## config.mk

```make
export PLATFORM = ihp-sg13g2
export DESIGN_NAME = addsub_digit_serial
export DESIGN_NICKNAME = d
export VERILOG_FILES = /design/src/rtl/addsub_pkg.sv /design/src/rtl/addsub_digit.sv /design/src/rtl/addsub_digit_serial.sv
export SDC_FILE = /design/constraint.sdc
export NUM_CORES = 1
export LEC_CHECK = 0
export BUFFER_PORTS_ARGS = -buffer_cell sg13g2_buf_4
export CAP_MARGIN = 15
export CORE_MARGIN = 35
export CORE_UTILIZATION = 28
export DETAILED_ROUTE_END_ITERATION = 10
export GPL_TIMING_DRIVEN = 0
export PLACE_DENSITY = 0.43
export SLEW_MARGIN = 30
export SYNTH_ARGS = -nofsm -noshare
export SYNTH_HDL_FRONTEND = slang
export SYNTH_SLANG_ARGS = --single-unit
```

## constraint.sdc

```tcl
create_clock -name clk -period 1.5 [get_ports clk]
set_clock_uncertainty 0.15 [all_clocks]
set_input_delay 0.45 -clock clk [delete_from_list [all_inputs] [get_ports clk]]
set_output_delay 0.45 -clock clk [all_outputs]
set_load 0.005 [all_outputs]
```

## src/rtl/addsub_pkg.sv

```systemverilog
// Shared types and constants for the digit-serial add/subtract unit.
// The FSM state enum, mode encodings and a constant clog2 for sizing counters.
package addsub_pkg;

  typedef enum logic [1:0] {
    IDLE = 2'd0,
    RUN  = 2'd1,
    DONE = 2'd2
  } state_t;

  localparam logic MODE_ADD = 1'b0;
  localparam logic MODE_SUB = 1'b1;

  function automatic int clog2(input int value);
    int res;
    int v;
    res = 0;
    v = value - 1;
    while (v > 0) begin
      res++;
      v = v >> 1;
    end
    return res;
  endfunction

endpackage

```

## src/rtl/addsub_digit.sv

```systemverilog
// One K-bit digit of the add/subtract chain: ripple of full adders or full subtractors.
// c_msb_in exposes the carry/borrow entering bit K-1 so the top can form signed overflow.
module addsub_digit
  import addsub_pkg::*;
#(
  parameter int K = 2
) (
  input  logic [K-1:0] a,
  input  logic [K-1:0] b,
  input  logic         cin,
  input  logic         mode,
  output logic [K-1:0] s,
  output logic         cout,
  output logic         c_msb_in
);

  logic c;

  // In subtract mode c is a borrow: generated when a<b, propagated when a==b.
  always_comb begin
    c        = cin;
    s        = '0;
    c_msb_in = 1'b0;
    for (int i = 0; i < K; i++) begin
      if (i == K - 1) c_msb_in = c;
      s[i] = a[i] ^ b[i] ^ c;
      if (mode == MODE_ADD)
        c = (a[i] & b[i]) | (c & (a[i] ^ b[i]));
      else
        c = (~a[i] & b[i]) | (~(a[i] ^ b[i]) & c);
    end
    cout = c;
  end

endmodule

```

## src/rtl/addsub_digit_serial.sv

```systemverilog
// Multi-cycle N-bit add/subtract processing K bits per clock, LSB digit first,
// with a start/done handshake and registered result plus carry/overflow/zero flags.
module addsub_digit_serial
  import addsub_pkg::*;
#(
  parameter int N = 8,
  parameter int K = 2
) (
  input  logic         clk,
  input  logic         rst_n,
  input  logic         start,
  input  logic         mode,
  input  logic [N-1:0] A,
  input  logic [N-1:0] B,
  output logic         busy,
  output logic         done,
  output logic [N-1:0] R,
  output logic         cout,
  output logic         ovf,
  output logic         zero
);

  localparam int NDIG = N / K;
  localparam int CW   = (NDIG > 1) ? clog2(NDIG) : 1;

  generate
    if ((K < 1) || (K > N) || ((N % K) != 0)) begin : g_bad_cfg
      $error("addsub_digit_serial: K must divide N with 1 <= K <= N");
    end
  endgenerate

  state_t         state;
  logic [N-1:0]   a_sh;
  logic [N-1:0]   b_sh;
  logic [N-1:0]   res_sh;
  logic [N-1:0]   res_next;
  logic           mode_q;
  logic           carry_q;
  logic [CW-1:0]  cnt;
  logic [K-1:0]   dig_s;
  logic           dig_cout;
  logic           dig_msb_in;
  logic           last_digit;

  addsub_digit #(.K(K)) u_digit (
    .a        (a_sh[K-1:0]),
    .b        (b_sh[K-1:0]),
    .cin      (carry_q),
    .mode     (mode_q),
    .s        (dig_s),
    .cout     (dig_cout),
    .c_msb_in (dig_msb_in)
  );

  // Digit results enter from the MSB side so after N/K digits the word is aligned.
  generate
    if (K == N) begin : g_single_digit
      assign res_next = dig_s;
    end else begin : g_multi_digit
      assign res_next = {dig_s, res_sh[N-1:K]};
    end
  endgenerate

  assign last_digit = (cnt == CW'(NDIG - 1));

  // R and the flags are only written on the last RUN edge, so they hold through DONE/IDLE
  // and across a back-to-back operation until it completes.
  always_ff @(posedge clk) begin
    if (!rst_n) begin
      state   <= IDLE;
      a_sh    <= '0;
      b_sh    <= '0;
      res_sh  <= '0;
      mode_q  <= MODE_ADD;
      carry_q <= 1'b0;
      cnt     <= '0;
      busy    <= 1'b0;
      done    <= 1'b0;
      R       <= '0;
      cout    <= 1'b0;
      ovf     <= 1'b0;
      zero    <= 1'b0;
    end else begin
      case (state)
        IDLE, DONE: begin
          done <= 1'b0;
          if (start) begin
            a_sh    <= A;
            b_sh    <= B;
            mode_q  <= mode;
            carry_q <= 1'b0;
            cnt     <= '0;
            busy    <= 1'b1;
            state   <= RUN;
          end else begin
            state <= IDLE;
          end
        end
        RUN: begin
          a_sh    <= a_sh >> K;
          b_sh    <= b_sh >> K;
          res_sh  <= res_next;
          carry_q <= dig_cout;
          cnt     <= cnt + 1'b1;
          if (last_digit) begin
            R     <= res_next;
            cout  <= dig_cout;
            ovf   <= dig_cout ^ dig_msb_in;
            zero  <= (res_next == '0);
            busy  <= 1'b0;
            done  <= 1'b1;
            cnt   <= '0;
            state <= DONE;
          end
        end
        default: begin
          busy  <= 1'b0;
          done  <= 1'b0;
          state <= IDLE;
        end
      endcase
    end
  end

endmodule

```

==> results.txt, run 1 <==
The run finished with clean final reports. The signed area change from the synthesized netlist to the final layout came out at 25.6%. The worst voltage drop across the vdd grid came out at around 3.6 mV. Subtracting the final worst setup slack from the clock period gives approximately 1.4 ns. The total setup buffers inserted after CTS is 0. The analysis attributes to cell leakage a power of roughly 540 nW. The register clock-pin slew on the reported worst setup and hold paths came out at 0.05 ns. In this run the top signal layer used is Metal4. The Metal3 wirelength from detailed routing is between 3 and 4 mm. Port buffering added 31 buffers. The ratio of final minimum period to clock period came out at between 90% and 100%. The setup total negative slack is 0 ns. The max-slew violation count is 0.

In the final design database the tool counted around 300 nets. After detailed routing, the wire length on Metal2 is roughly 4.3 mm. The total power density per cell area is between 400 and 500 mW/mm2. The number of diodes is 0. Synthesis inferred 41 register bits. After synthesis, the cell types taking the most area are dfrbpq_1 53%, mux2_1 17%, and2_1 6.2%, a21oi_1 2.4%, nor2b_1 2.1%. The height of the die came out at approximately 190 um. In this run, distinct cell masters in the synthesized netlist total 29. CTS saw slightly above 40 sinks. The final cell utilization of the core came out at 36.3%. The per-cell routed wire length came out at 26.8 um.

The worst setup path is captured at a register. The congestion estimate from routability-driven global placement came to 0.483. The filler cell count is ~860.

The global-route wire length before repair is between 10 and 15 mm. Detailed placement ended at an HPWL of a little under 6 mm. Before antenna repair, the detailed router went through 4 iterations. The placeable core region is roughly 0.013 mm2. The final-report hold violation count came out at 0. The via count normalized by instance count came out at around 5.0. Measured along the x axis, the die boundary spans approximately 190 um. The maximum clock frequency came out at approximately 690 MHz. The main flop type after synthesis is dfrbpq_1. The number of max-cap violations is 0. The die area is about 0.035 mm2. The required time of the worst setup path came out at 1.47 ns. The start point of the worst min-delay path is done. The transition time at the pin with the least slew margin is ~0.26 ns. The minimum setup slack after placement is -0.291 ns. The H-tree was split into 3 levels. The worst setup path is launched from an input port. The number of tap instances is 0. Ranked by instance count, the synthesized netlist is headed by 41 x dfrbpq_1, 36 x mux2_1, 26 x and2_1, 10 x a21oi_1. The total I/O pin count is 33.

Of all nets on the critical path, the largest fanout is 8. The via count of the first global-routing pass is ~1,600. The number of max-fanout violations in the final report is 0. Data arrives at the worst endpoint at 1.41 ns. The detail route stage leaves a number of antenna-violating nets equal to 0.

The routed design uses a little under 50 um of Metal4 wire. The final setup violation count came out at 0. The class of the tightest hold or removal check is register to register.

Sequential elements use ~53% of the synthesized area. The insertion delay of the later-clocked pin in the worst-skew pair is 0.23 ns. The maximum buffer depth of the clock tree came out at 2. Global routing finished with a remaining overflow of 0.

The count of mapped cells out of synthesis came out at 192. The cell sitting at the root of the clock tree is a buf_4. The startpoint of the most critical setup path is start.

The register-to-register setup slack came out at around 0.14 ns. The area fraction of the dominant cell type after synthesis came out at about 53%. The clock tree from TritonCTS is built. The total via count after detailed routing is 1,430. For this block, the routed nets add up to 7.70 mm of wire. The number of cell rows is 30. The fraction of final layout cells with drive strength greater than 1 came out at between 10% and 20%. The critical path is of the input port to register type. The number of antenna violations at the first check in global routing is 0.

The cell area reported after detailed placement came out at ~0.0046 mm2. The maximum number of pins on one net before global-route repair came out at 9. The number of DRC violations after detailed-routing iteration 0 came out at 36.

The average instance in the mapped netlist occupies 19.8 um2. The starting utilization of the core area came out at around 29%. The final standard cell area without fillers is between 0.004 and 0.005 mm2. The most common cell in the netlist is dfrbpq_1. The DRC violations left is 0. The total routing usage reported by global routing is around 3.2%. The total number of yosys warnings came out at 1. The mapped cell area is between 0.003 and 0.004 mm2.

The number of clock buffers added by TritonCTS is 9. The slack of the critical path came out at around 0.06 ns. The worst pin sits at a relative slew slack of 89.8%. Setup repair after global routing left no endpoint under its margin. The startpoint of the worst register-to-register path is state[1].

The largest area contributor in the synthesized netlist is dfrbpq_1.
## layout make-up
type,count,area [um2],share of cell area [%]
flip-flops and latches,41,2010,42.0
multi-input cells,136,1640,34.2
repair buffers,39,512,10.7
tie cells,41,298,6.22
plain buffers,12,149,3.11
clock buffers,9,131,2.73
clock inverters,7,38.1,0.797
inverters,2,10.9,0.228
## kinds of logic (layout without fill, tap and decap cells)
logic type / count (synthesis) / count (layout) / share of synthesized area [%]
flip-flops: 41 / 41 / 52.7
AO/OA/AOI/OAI: 26 / 26 / 6.67
buffers and inverters: 14 / 69 / 4.19
multiplexers: 36 / 36 / 17.2
other: 1 / 41 / 0.191
XOR/XNOR: 7 / 7 / 2.67
AND/OR/NAND/NOR: 67 / 67 / 16.4
## flip-flops by register name (all words and copies together) (netlist names), 2 cells and up
signal,flops
R,8
a_sh,8
b_sh,8
res_sh,6
cnt,2
state,2
## what timing repair did
item	4_1_cts	5_1_grt
resized for setup	2	1
pin swaps	0	0
hold buffers	0	0
hold endpoints to repair	0	0
endpoints found under the setup margin	12	8
## worst max-delay path, stage by stage
cell and delay [ns]:
buf_4 0.06, nor2b_2 0.15, buf_8 0.11, buf_1 0.23, mux2_1 0.22, mux2_1 0.11, and2_1 0.08
## path summary, 6_finish.rpt
check | end | cells after the start
worst max-delay path | a_sh[4] | 7
worst min register to register | done | 2
worst max register to register | b_sh[3] | 7
worst min-delay path | done | 2
## power breakdown
group | internal, mW | switching (mW) | total (mW)
Clock | 0.235 | 0.268 | 0.503
Combinational | 0.141 | 0.108 | 0.249
Sequential | 1.53 | 0.0245 | 1.55
## per-layer routing
metal   up-vias  GRT usage [%]
Metal5        -              0
Metal4        0              0
Metal3       12           5.15
Metal2      581           7.78
Metal1      837              -
## per-stage QoR
stage / instances / total power [mW] / hold slack (ns)
after floorplan: 232 / 1.74 / 0.124
after global placement: 263 / 1.82 / 0.138
after detailed placement: 271 / 1.82 / 0.143
after CTS: 287 / 2.34 / 0.156
after global routing: 287 / 2.41 / 0.170
final: 287 / 2.31 / 0.145
## layout by cell type, fill, tap and decap left out, drive strengths merged, types with 2 or more instances in the layout
cell type / netlist / layout
a21o: 3 / 3
a21oi: 10 / 10
a22oi: 4 / 4
and2: 26 / 26
and3: 3 / 3
buf: 12 / 60
dfrbpq: 41 / 41
inv: 2 / 9
mux2: 36 / 36
nand2: 7 / 7
nand2b: 4 / 4
nand3: 4 / 4
nor2: 5 / 5
nor2b: 10 / 10
nor3: 4 / 4
o21ai: 9 / 9
or2: 2 / 2
tiehi: 1 / 41
xnor2: 4 / 4
xor2: 3 / 3
(Power assumes the default switching activity.)
==> inputs of run 2 (changes only) <==
clock period = 1.7 ns   (was 1.5 ns; I/O delays follow)
==> run 2 against run 1 <==
Net effect: core utilization about the same; non-clock buffer count unchanged; register-to-register slack improved by 0.11 ns; via count increased by 0.35%; sequential share of layout area about the same; combinational power decreased by 12%; power decreased by 12%; count of clock-buffer cells in the layout unchanged; first-iteration DRC count decreased by 8.3%; worst setup slack improved by 0.072 ns; clock power decreased by 12%; sequential power decreased by 12%; critical path type unchanged.
==> results.txt, run 2 (synthesis gave the netlist of run 1 again) <==
The insertion delay of the later-clocked pin in the worst-skew pair came out at 0.23 ns (about the same). The fraction of final layout cells with drive strength greater than 1 is 18.1% (was 18.8%). The number of buffer cells added on primary ports came out at 31 (unchanged). The via count normalized by instance count came to 5.00 (was 4.98). The detailed-placement wirelength estimate came to 5.92 mm (unchanged). The cell at the root of the clock tree is buf_4 (unchanged). The total routing usage reported by global routing came to 3.16% (about the same). The number of cells traversed by the worst register-to-register path came out at 6 (was 7).

The final standard cell area without fillers is 0.00478 mm2 (about the same). The library cell contributing the largest single delay on the critical path is nor2_1 (was buf_1). The signed area change from the synthesized netlist to the final layout came to 25.4% (was 25.6%). The global-route wire length before repair is 11.4 mm (was 11.5 mm). The number of max-fanout violations in the final report came to 0 (unchanged). The kind of critical path is input port to register (unchanged). The startpoint type of the worst setup path is an input port (unchanged).

The post-route Metal2 wirelength is 4.29 mm (about the same). The horizontal extent of the die is 187 um (unchanged). The transition time at the pin with the least slew margin is 0.397 ns (was 0.257 ns).

Most used cells in the layout excluding fill and tap cells: 41 x dfrbpq_1, 41 x tiehi, 41 x buf_4, 36 x mux2_1, 26 x and2_1 (unchanged). The final setup violation count came to 0 (unchanged). The number of H-tree levels came out at 3 (unchanged). The final cell count without fillers came to 287 (unchanged). The class of the tightest hold or removal check is register to register (unchanged). The routability-driven placement congestion ratio came out at 0.483 (unchanged).

The per-cell routed wire length came out at 26.8 um (about the same). The register clock-pin slew on the reported worst setup and hold paths is 0.04 ns (was 0.05 ns). The sum of overflow across all layers after global routing came out at 0 (unchanged).

The number of clock buffers inserted by TritonCTS is 9 (unchanged). The height of the die is 187 um (unchanged). The DRC violations left came out at 0 (unchanged). The data arrival time of the critical path came out at 1.53 ns (was 1.41 ns). The critical path depth in cells is 7 (unchanged). The Metal3 wirelength from detailed routing is 3.36 mm (was 3.35 mm). The number of cell rows is 30 (unchanged). The uppermost layer routed is Metal4 (unchanged). Setup repair after global routing missed its margin: false (unchanged). The starting utilization of the core area came to 28.9% (unchanged). The hold path depth is 2 (unchanged). The total length of routed Metal4 wires is 42 um (was 49 um). The total power density per cell area came to 425 mW/mm2 (was 482 mW/mm2). The number of diodes came out at 0 (unchanged). The number of instances resized during post-cts repair is 0 (was 2).

The required time of the worst setup path came to 1.66 ns (was 1.47 ns). The leakage dissipation came out at 545 nW (was 544 nW). The final critical delay including setup and external delays came out at 1.57 ns. The peak fanout along the critical path came out at 8 (unchanged).

The dominant delay contributor by cell family on the critical path is simple AND/OR/NAND/NOR gates (was buffers and inverters). The minimum setup slack after placement is -0.151 ns (was -0.291 ns). The sum of buffers and inverters on the critical path was 3 (unchanged). The slack of the critical path came out at 0.131 ns (was 0.0590 ns). The number of tap instances is 0 (unchanged). The cell count after placement is 271 (unchanged). The max-slew headroom at the worst pin was 84.2% (was 89.8%). The final net count is 302 (unchanged). The clock tree from TritonCTS was built (unchanged). The cell area reported after detailed placement is 0.00461 mm2 (unchanged). The final wirelength was 7.69 mm (was 7.70 mm). The count of nets left with antenna violations after detail routing is 0 (unchanged). The total via count after detailed routing came out at 1,435 (was 1,430).

The maximum number of pins on one net before global-route repair came out at 9 (unchanged). The die area came out at 0.0348 mm2 (unchanged). The maximum cell stage delay along the critical path came out at 0.37 ns (was 0.23 ns). The setup total negative slack came out at 0 ns (unchanged). The max-slew violation count is 0 (unchanged). Status: complete, no violations (unchanged).

The maximum buffer depth of the clock tree is 2 (unchanged). The smallest hold slack is 0.145 ns (about the same). The worst voltage drop across the vdd grid was 3.21 mV (was 3.64 mV). The power consumption came out at 2.03 mW (was 2.31 mW). The number of antenna violations at the first check in global routing came out at 0 (unchanged). The total setup buffers inserted after CTS is 0 (unchanged). The number of sinks on the clock net was 41 (unchanged). The number of detailed-routing iterations run before antenna repair is 4 (unchanged). The total I/O pin count is 33 (unchanged). The endpoint type of the worst setup path is a register (unchanged).

The final-report hold violation count is 0 (unchanged). The maximum clock frequency came out at ~640 MHz. The number of DRC violations after detailed-routing iteration 0 is 33 (was 36).

The via count of the first global-routing pass came out at 1,556 (was 1,557). The ratio of final minimum period to clock period is 92.3%. Largest registers: R x8, a_sh x8, b_sh x8 (unchanged). The placeable core region came out at 0.0132 mm2 (unchanged). The final cell utilization of the core is 36.3% (about the same).

The quantity of hold-fixing buffers added after cts is 0 (unchanged). Cell chain of the critical path: buf_4, nor2b_2, buf_8, buf_1, nor2_1, a21oi_1, nor2b_1 (was buf_4, nor2b_2, buf_8, buf_1, mux2_1, mux2_1, and2_1). The number of max-cap violations came out at 0 (unchanged).
==> run 2: cell count changes in the layout (fill, tap and decap cells not counted) <==
cell,before,now
buf_2,5,4
nor2_2,2,1
nor2_1,3,4
buf_1,11,12
==> run 2: worst register-to-register path, stage by stage (launching register included) <==
cell      delay, ns
dfrbpq_1       0.24
nor2b_2        0.09
buf_8          0.09
buf_1          0.18
nor2_1         0.37
a21oi_1        0.15
nor2b_1        0.07
==> run 2: cell type report <==
| cell class | count | area (um2) |
|---|---|---|
| clock buffers | 9 | 131 |
| plain buffers | 12 | 149 |
| fillers | 857 | 8400 |
| multi-input cells | 136 | 1630 |
| repair buffers | 39 | 510 |
| inverters | 2 | 10.9 |
| clock inverters | 7 | 38.1 |
| tie cells | 41 | 298 |
| flip-flops and latches | 41 | 2010 |
==> run 2: power breakdown <==
part	internal (mW)	switching, mW	total, mW
Clock	0.207	0.235	0.442
Combinational	0.124	0.0951	0.219
Sequential	1.35	0.0216	1.37
==> run 2: path summary, 6_finish.rpt <==
kind            start     end  slack [ns]
min reg2reg      done    done        0.14
max reg2reg  state[0]  cnt[0]        0.25
min              done    done        0.14
max             start  cnt[0]        0.13
==> run 2: metal layers <==
layer,up-vias,track usage (%)
Metal1,840,-
Metal2,583,7.78
Metal3,12,5.14
Metal4,0,0
Metal5,-,0
==> inputs of run 3 (changes only) <==
ABC_AREA = 1   (was not set)
CAP_MARGIN = not set   (was 15)
CORE_ASPECT_RATIO = 0.75   (was not set)
PLACE_DENSITY = 0.44   (was 0.43)
==> run 3 against run 2 <==
Net effect: core utilization is 0.71 points higher; count of clock-buffer cells in the layout stayed put; sequential share of layout area is 2.3 points higher.
==> results.txt, run 3 <==
Status: complete, no violations (unchanged). The ratio of final minimum period to clock period came to 85.7% (was 92.3%). The register clock-pin slew on the reported worst setup and hold paths came out at 0.04 ns (about the same). The synthesized-area fraction occupied by xor and xnor cells is 2.05% (was 2.67%). The share of the synthesized area in compound gates (AO/OA/AOI/OAI) came to 18.9% (was 6.67%). The global-route wire length before repair came to 11.6 mm (was 11.4 mm).

The placeable core region came to 0.0122 mm2 (was 0.0132 mm2). The total setup buffers inserted after CTS came out at 0 (unchanged). The startpoint type of the worst setup path is a register (was input port). The maximum number of pins on one net before global-route repair is 9 (unchanged). The multiplexer share of the synthesized area came out at 0% (was 17.2%).

The library cell contributing the largest single delay on the critical path is dfrbpq_1 (was nor2_1). The clock tree from TritonCTS is built (unchanged). The die area is 0.0334 mm2 (was 0.0348 mm2). The number of max-cap violations came out at 0 (unchanged).

The routability-driven placement congestion ratio was 0.479 (was 0.483). The final critical delay including setup and external delays is 1.46 ns (was 1.57 ns). Top cells by area in the synthesized netlist: dfrbpq_1 57%, o21ai_1 10%, a21oi_1 6.4%, nand2_1 5.9%, nor2_1 2.9% (was dfrbpq_1 53%, mux2_1 17%, and2_1 6.2%, a21oi_1 2.4%, nor2b_1 2.1%). The area of the multi-input gates is 0.00125 mm2 (was 0.00163 mm2). The sum of buffers and inverters on the critical path came out at 6 (was 3). The largest area contributor in the synthesized netlist was dfrbpq_1 (unchanged).

The final net count came out at 327 (was 302). The required time of the worst setup path came out at 1.66 ns (about the same). The filler cell count came out at 809 (was 857).

The data arrival time of the critical path came to 1.42 ns (was 1.53 ns). The total I/O pin count came out at 33 (unchanged). The signed area change from the synthesized netlist to the final layout came out at 27.9% (was 25.4%). The per-cell routed wire length came to 23.6 um (was 26.8 um). The count of nets left with antenna violations after detail routing is 0 (unchanged). The number of cell rows came out at 25 (was 30). The detailed-placement wirelength estimate came to 5.98 mm (was 5.92 mm).

The final-report hold violation count came out at 0 (unchanged). Largest registers: R x8, a_sh x8, b_sh x8 (unchanged). The total number of yosys warnings came to 1 (unchanged). The number of cells traversed by the worst register-to-register path came out at 9 (was 6). The number of sinks on the clock net came out at 41 (unchanged).

The fraction of final layout cells with drive strength greater than 1 is 19.6% (was 18.1%). The number of buffer cells added on primary ports came out at 32 (was 31). The main flop type after synthesis is dfrbpq_1 (unchanged). The starting utilization of the core area is 28.9% (about the same). The flip-flop and latch area came to 0.00201 mm2 (unchanged). The number of max-fanout violations in the final report came out at 0 (unchanged). The number of diodes is 0 (unchanged).

The DRC violations left is 0 (unchanged). The via count of the first global-routing pass is 1,731 (was 1,556). The number of instances resized during post-cts repair was 0 (unchanged). The height of the die came to 167 um (was 187 um). The horizontal extent of the die was 200 um (was 187 um). The fraction of the yosys area taken by sequential cells was 56.7% (was 52.7%).

Setup repair after global routing missed its margin: false (unchanged). The maximum cell stage delay along the critical path is 0.20 ns (was 0.37 ns). The number of clock buffers inserted by TritonCTS came out at 9 (unchanged). The peak fanout along the critical path came out at 8 (unchanged). The count of mapped cells out of synthesis was 215 (was 192). Most used cells in the layout excluding fill and tap cells: 43 x buf_4, 41 x dfrbpq_1, 41 x tiehi, 39 x o21ai_1, 29 x nand2_1 (was 41 x dfrbpq_1, 41 x tiehi, 41 x buf_4, 36 x mux2_1, 26 x and2_1). The max-slew violation count came out at 0 (unchanged). The area fraction of the dominant cell type after synthesis is 56.7% (was 52.7%). The startpoint of the most critical setup path was state[0] (was start). The final setup violation count came to 0 (unchanged). The total routing usage reported by global routing is 3.19% (was 3.16%). The transition time at the pin with the least slew margin came out at 0.234 ns (was 0.397 ns). The average size of a mapped cell came out at 16.5 um2 (was 19.8 um2). The most common cell in the netlist is dfrbpq_1 (unchanged). The critical path depth in cells came to 9 (was 7). The quantity of hold-fixing buffers added after cts came out at 0 (unchanged). The kind of critical path was register to register (was input port to register). The dominant delay contributor by cell family on the critical path was buffers and inverters (was simple AND/OR/NAND/NOR gates). The number of tap instances came to 0 (unchanged). The total power density per cell area came out at 447 mW/mm2 (was 425 mW/mm2). The via count normalized by instance count is 4.88 (was 5.00).

The final wirelength is 7.35 mm (was 7.69 mm). The number of detailed-routing iterations run before antenna repair is 4 (unchanged). The worst voltage drop across the vdd grid is 4.32 mV (was 3.21 mV). The leakage dissipation was 499 nW (was 545 nW). The class of the tightest hold or removal check is register to register (unchanged). The endpoint type of the worst setup path was a register (unchanged).

The sum of overflow across all layers after global routing was 0 (unchanged). The mapped cell area was 0.00354 mm2 (was 0.00381 mm2). The post-synthesis simple-gate area fraction is 14.3% (was 16.4%). The maximum clock frequency came out at 687 MHz (was 637 MHz). The max-slew headroom at the worst pin came out at 90.7% (was 84.2%). The final cell utilization of the core came to 37.0% (was 36.3%). The number of H-tree levels is 3 (unchanged). The setup total negative slack came out at 0 ns (unchanged). Leaving out fill and tap cells, the most frequent cell in the layout is buf_4. The register-to-register setup slack is 0.24 ns (was 0.25 ns). The maximum buffer depth of the clock tree is 2 (unchanged). The largest family of logic cells by synthesized area was compound AO/OA/AOI/OAI gates (was multiplexers). The number of DRC violations after detailed-routing iteration 0 was 28 (was 33). The total via count after detailed routing is 1,524 (was 1,435).

The destination of the critical timing path is R[5] (was cnt[0]). Cell chain of the critical path: inv_4, nor2_2, buf_8, buf_1, inv_4, buf_4, buf_1, nor2_1, a21oi_1 (was buf_4, nor2b_2, buf_8, buf_1, nor2_1, a21oi_1, nor2b_1). The number of antenna violations at the first check in global routing came out at 0 (unchanged). Top cells by instance count after synthesis: 41 x dfrbpq_1, 39 x o21ai_1, 29 x nand2_1, 25 x a21oi_1, 18 x inv_1 (was 41 x dfrbpq_1, 36 x mux2_1, 26 x and2_1, 10 x a21oi_1). The startpoint of the worst register-to-register path is state[0] (unchanged). The count of different cell masters after synthesis came to 24 (was 29). The endpoint of the worst register-to-register path was R[5] (was cnt[0]). The post-synthesis sequential element count is 41 (unchanged). The cell at the root of the clock tree is buf_4 (unchanged). The insertion delay of the later-clocked pin in the worst-skew pair is 0.23 ns (about the same).
[run 3: cells by family after synthesis]
| group | Yosys count |
|---|---|
| other cells | 1 |
| xor+xnor | 5 |
| simple gates | 63 |
| compound gates | 71 |
| flops | 41 |
| buf+inv | 34 |
[run 3: how the worst min path moves through the flow]
stage               cells past startpoint       to  slack (ns)  startpoint
floorplan                               2     R[0]        0.12        R[0]
global placement                        2     R[0]        0.14        R[0]
detailed placement                      2     R[0]        0.14        R[0]
CTS                                     2     R[0]        0.15        R[0]
global route                            2  carry_q        0.17     carry_q
finish                                  2     R[0]        0.14        R[0]
[run 3: layout make-up]
cell class | instances | share of cell area (%)
Inverter | 25 | 3.61
Buffer | 9 | 2.52
Clock buffer | 9 | 2.88
Sequential cell | 41 | 44.4
Tie cell | 41 | 6.57
Multi-Input combinational cell | 139 | 27.5
Clock inverter | 7 | 0.841
Timing Repair Buffer | 41 | 11.7
[run 3: where the power goes]
part / internal [mW] / switching [mW] / total, mW
clock network: 0.207 / 0.233 / 0.440
registers: 1.37 / 0.0209 / 1.39
logic: 0.0795 / 0.116 / 0.196
total: 1.65 / 0.370 / 2.02
[run 3: metal layers]
metal	track usage [%]	up-vias	routed length [um]
Metal5	0	-	0
Metal4	0	0	20
Metal1	-	892	-
Metal3	5.62	8	3520
Metal2	7.28	624	3810
[run 3: worst register-to-register path, delay by kind of cell (launching register included)]
| family | cells | stage delay [ns] |
|---|---|---|
| buffers and inverters | 6 | 0.67 |
| and+or+nand+nor | 2 | 0.24 |
| DFF | 1 | 0.20 |
| AOI/OAI and AO/OA | 1 | 0.09 |
[run 3: through the flow]
step	total power, mW	cells	setup WS [ns]	cell area (um2)	hold WS [ns]
after global routing	2.11	312	0.108	4530	0.165
final	2.02	312	0.244	4530	0.143
after detailed placement	1.60	296	0.182	4360	0.135
after floorplan	1.52	255	0.459	3830	0.123
after global placement	1.59	287	0.190	4290	0.139
after CTS	2.04	312	0.223	4530	0.148
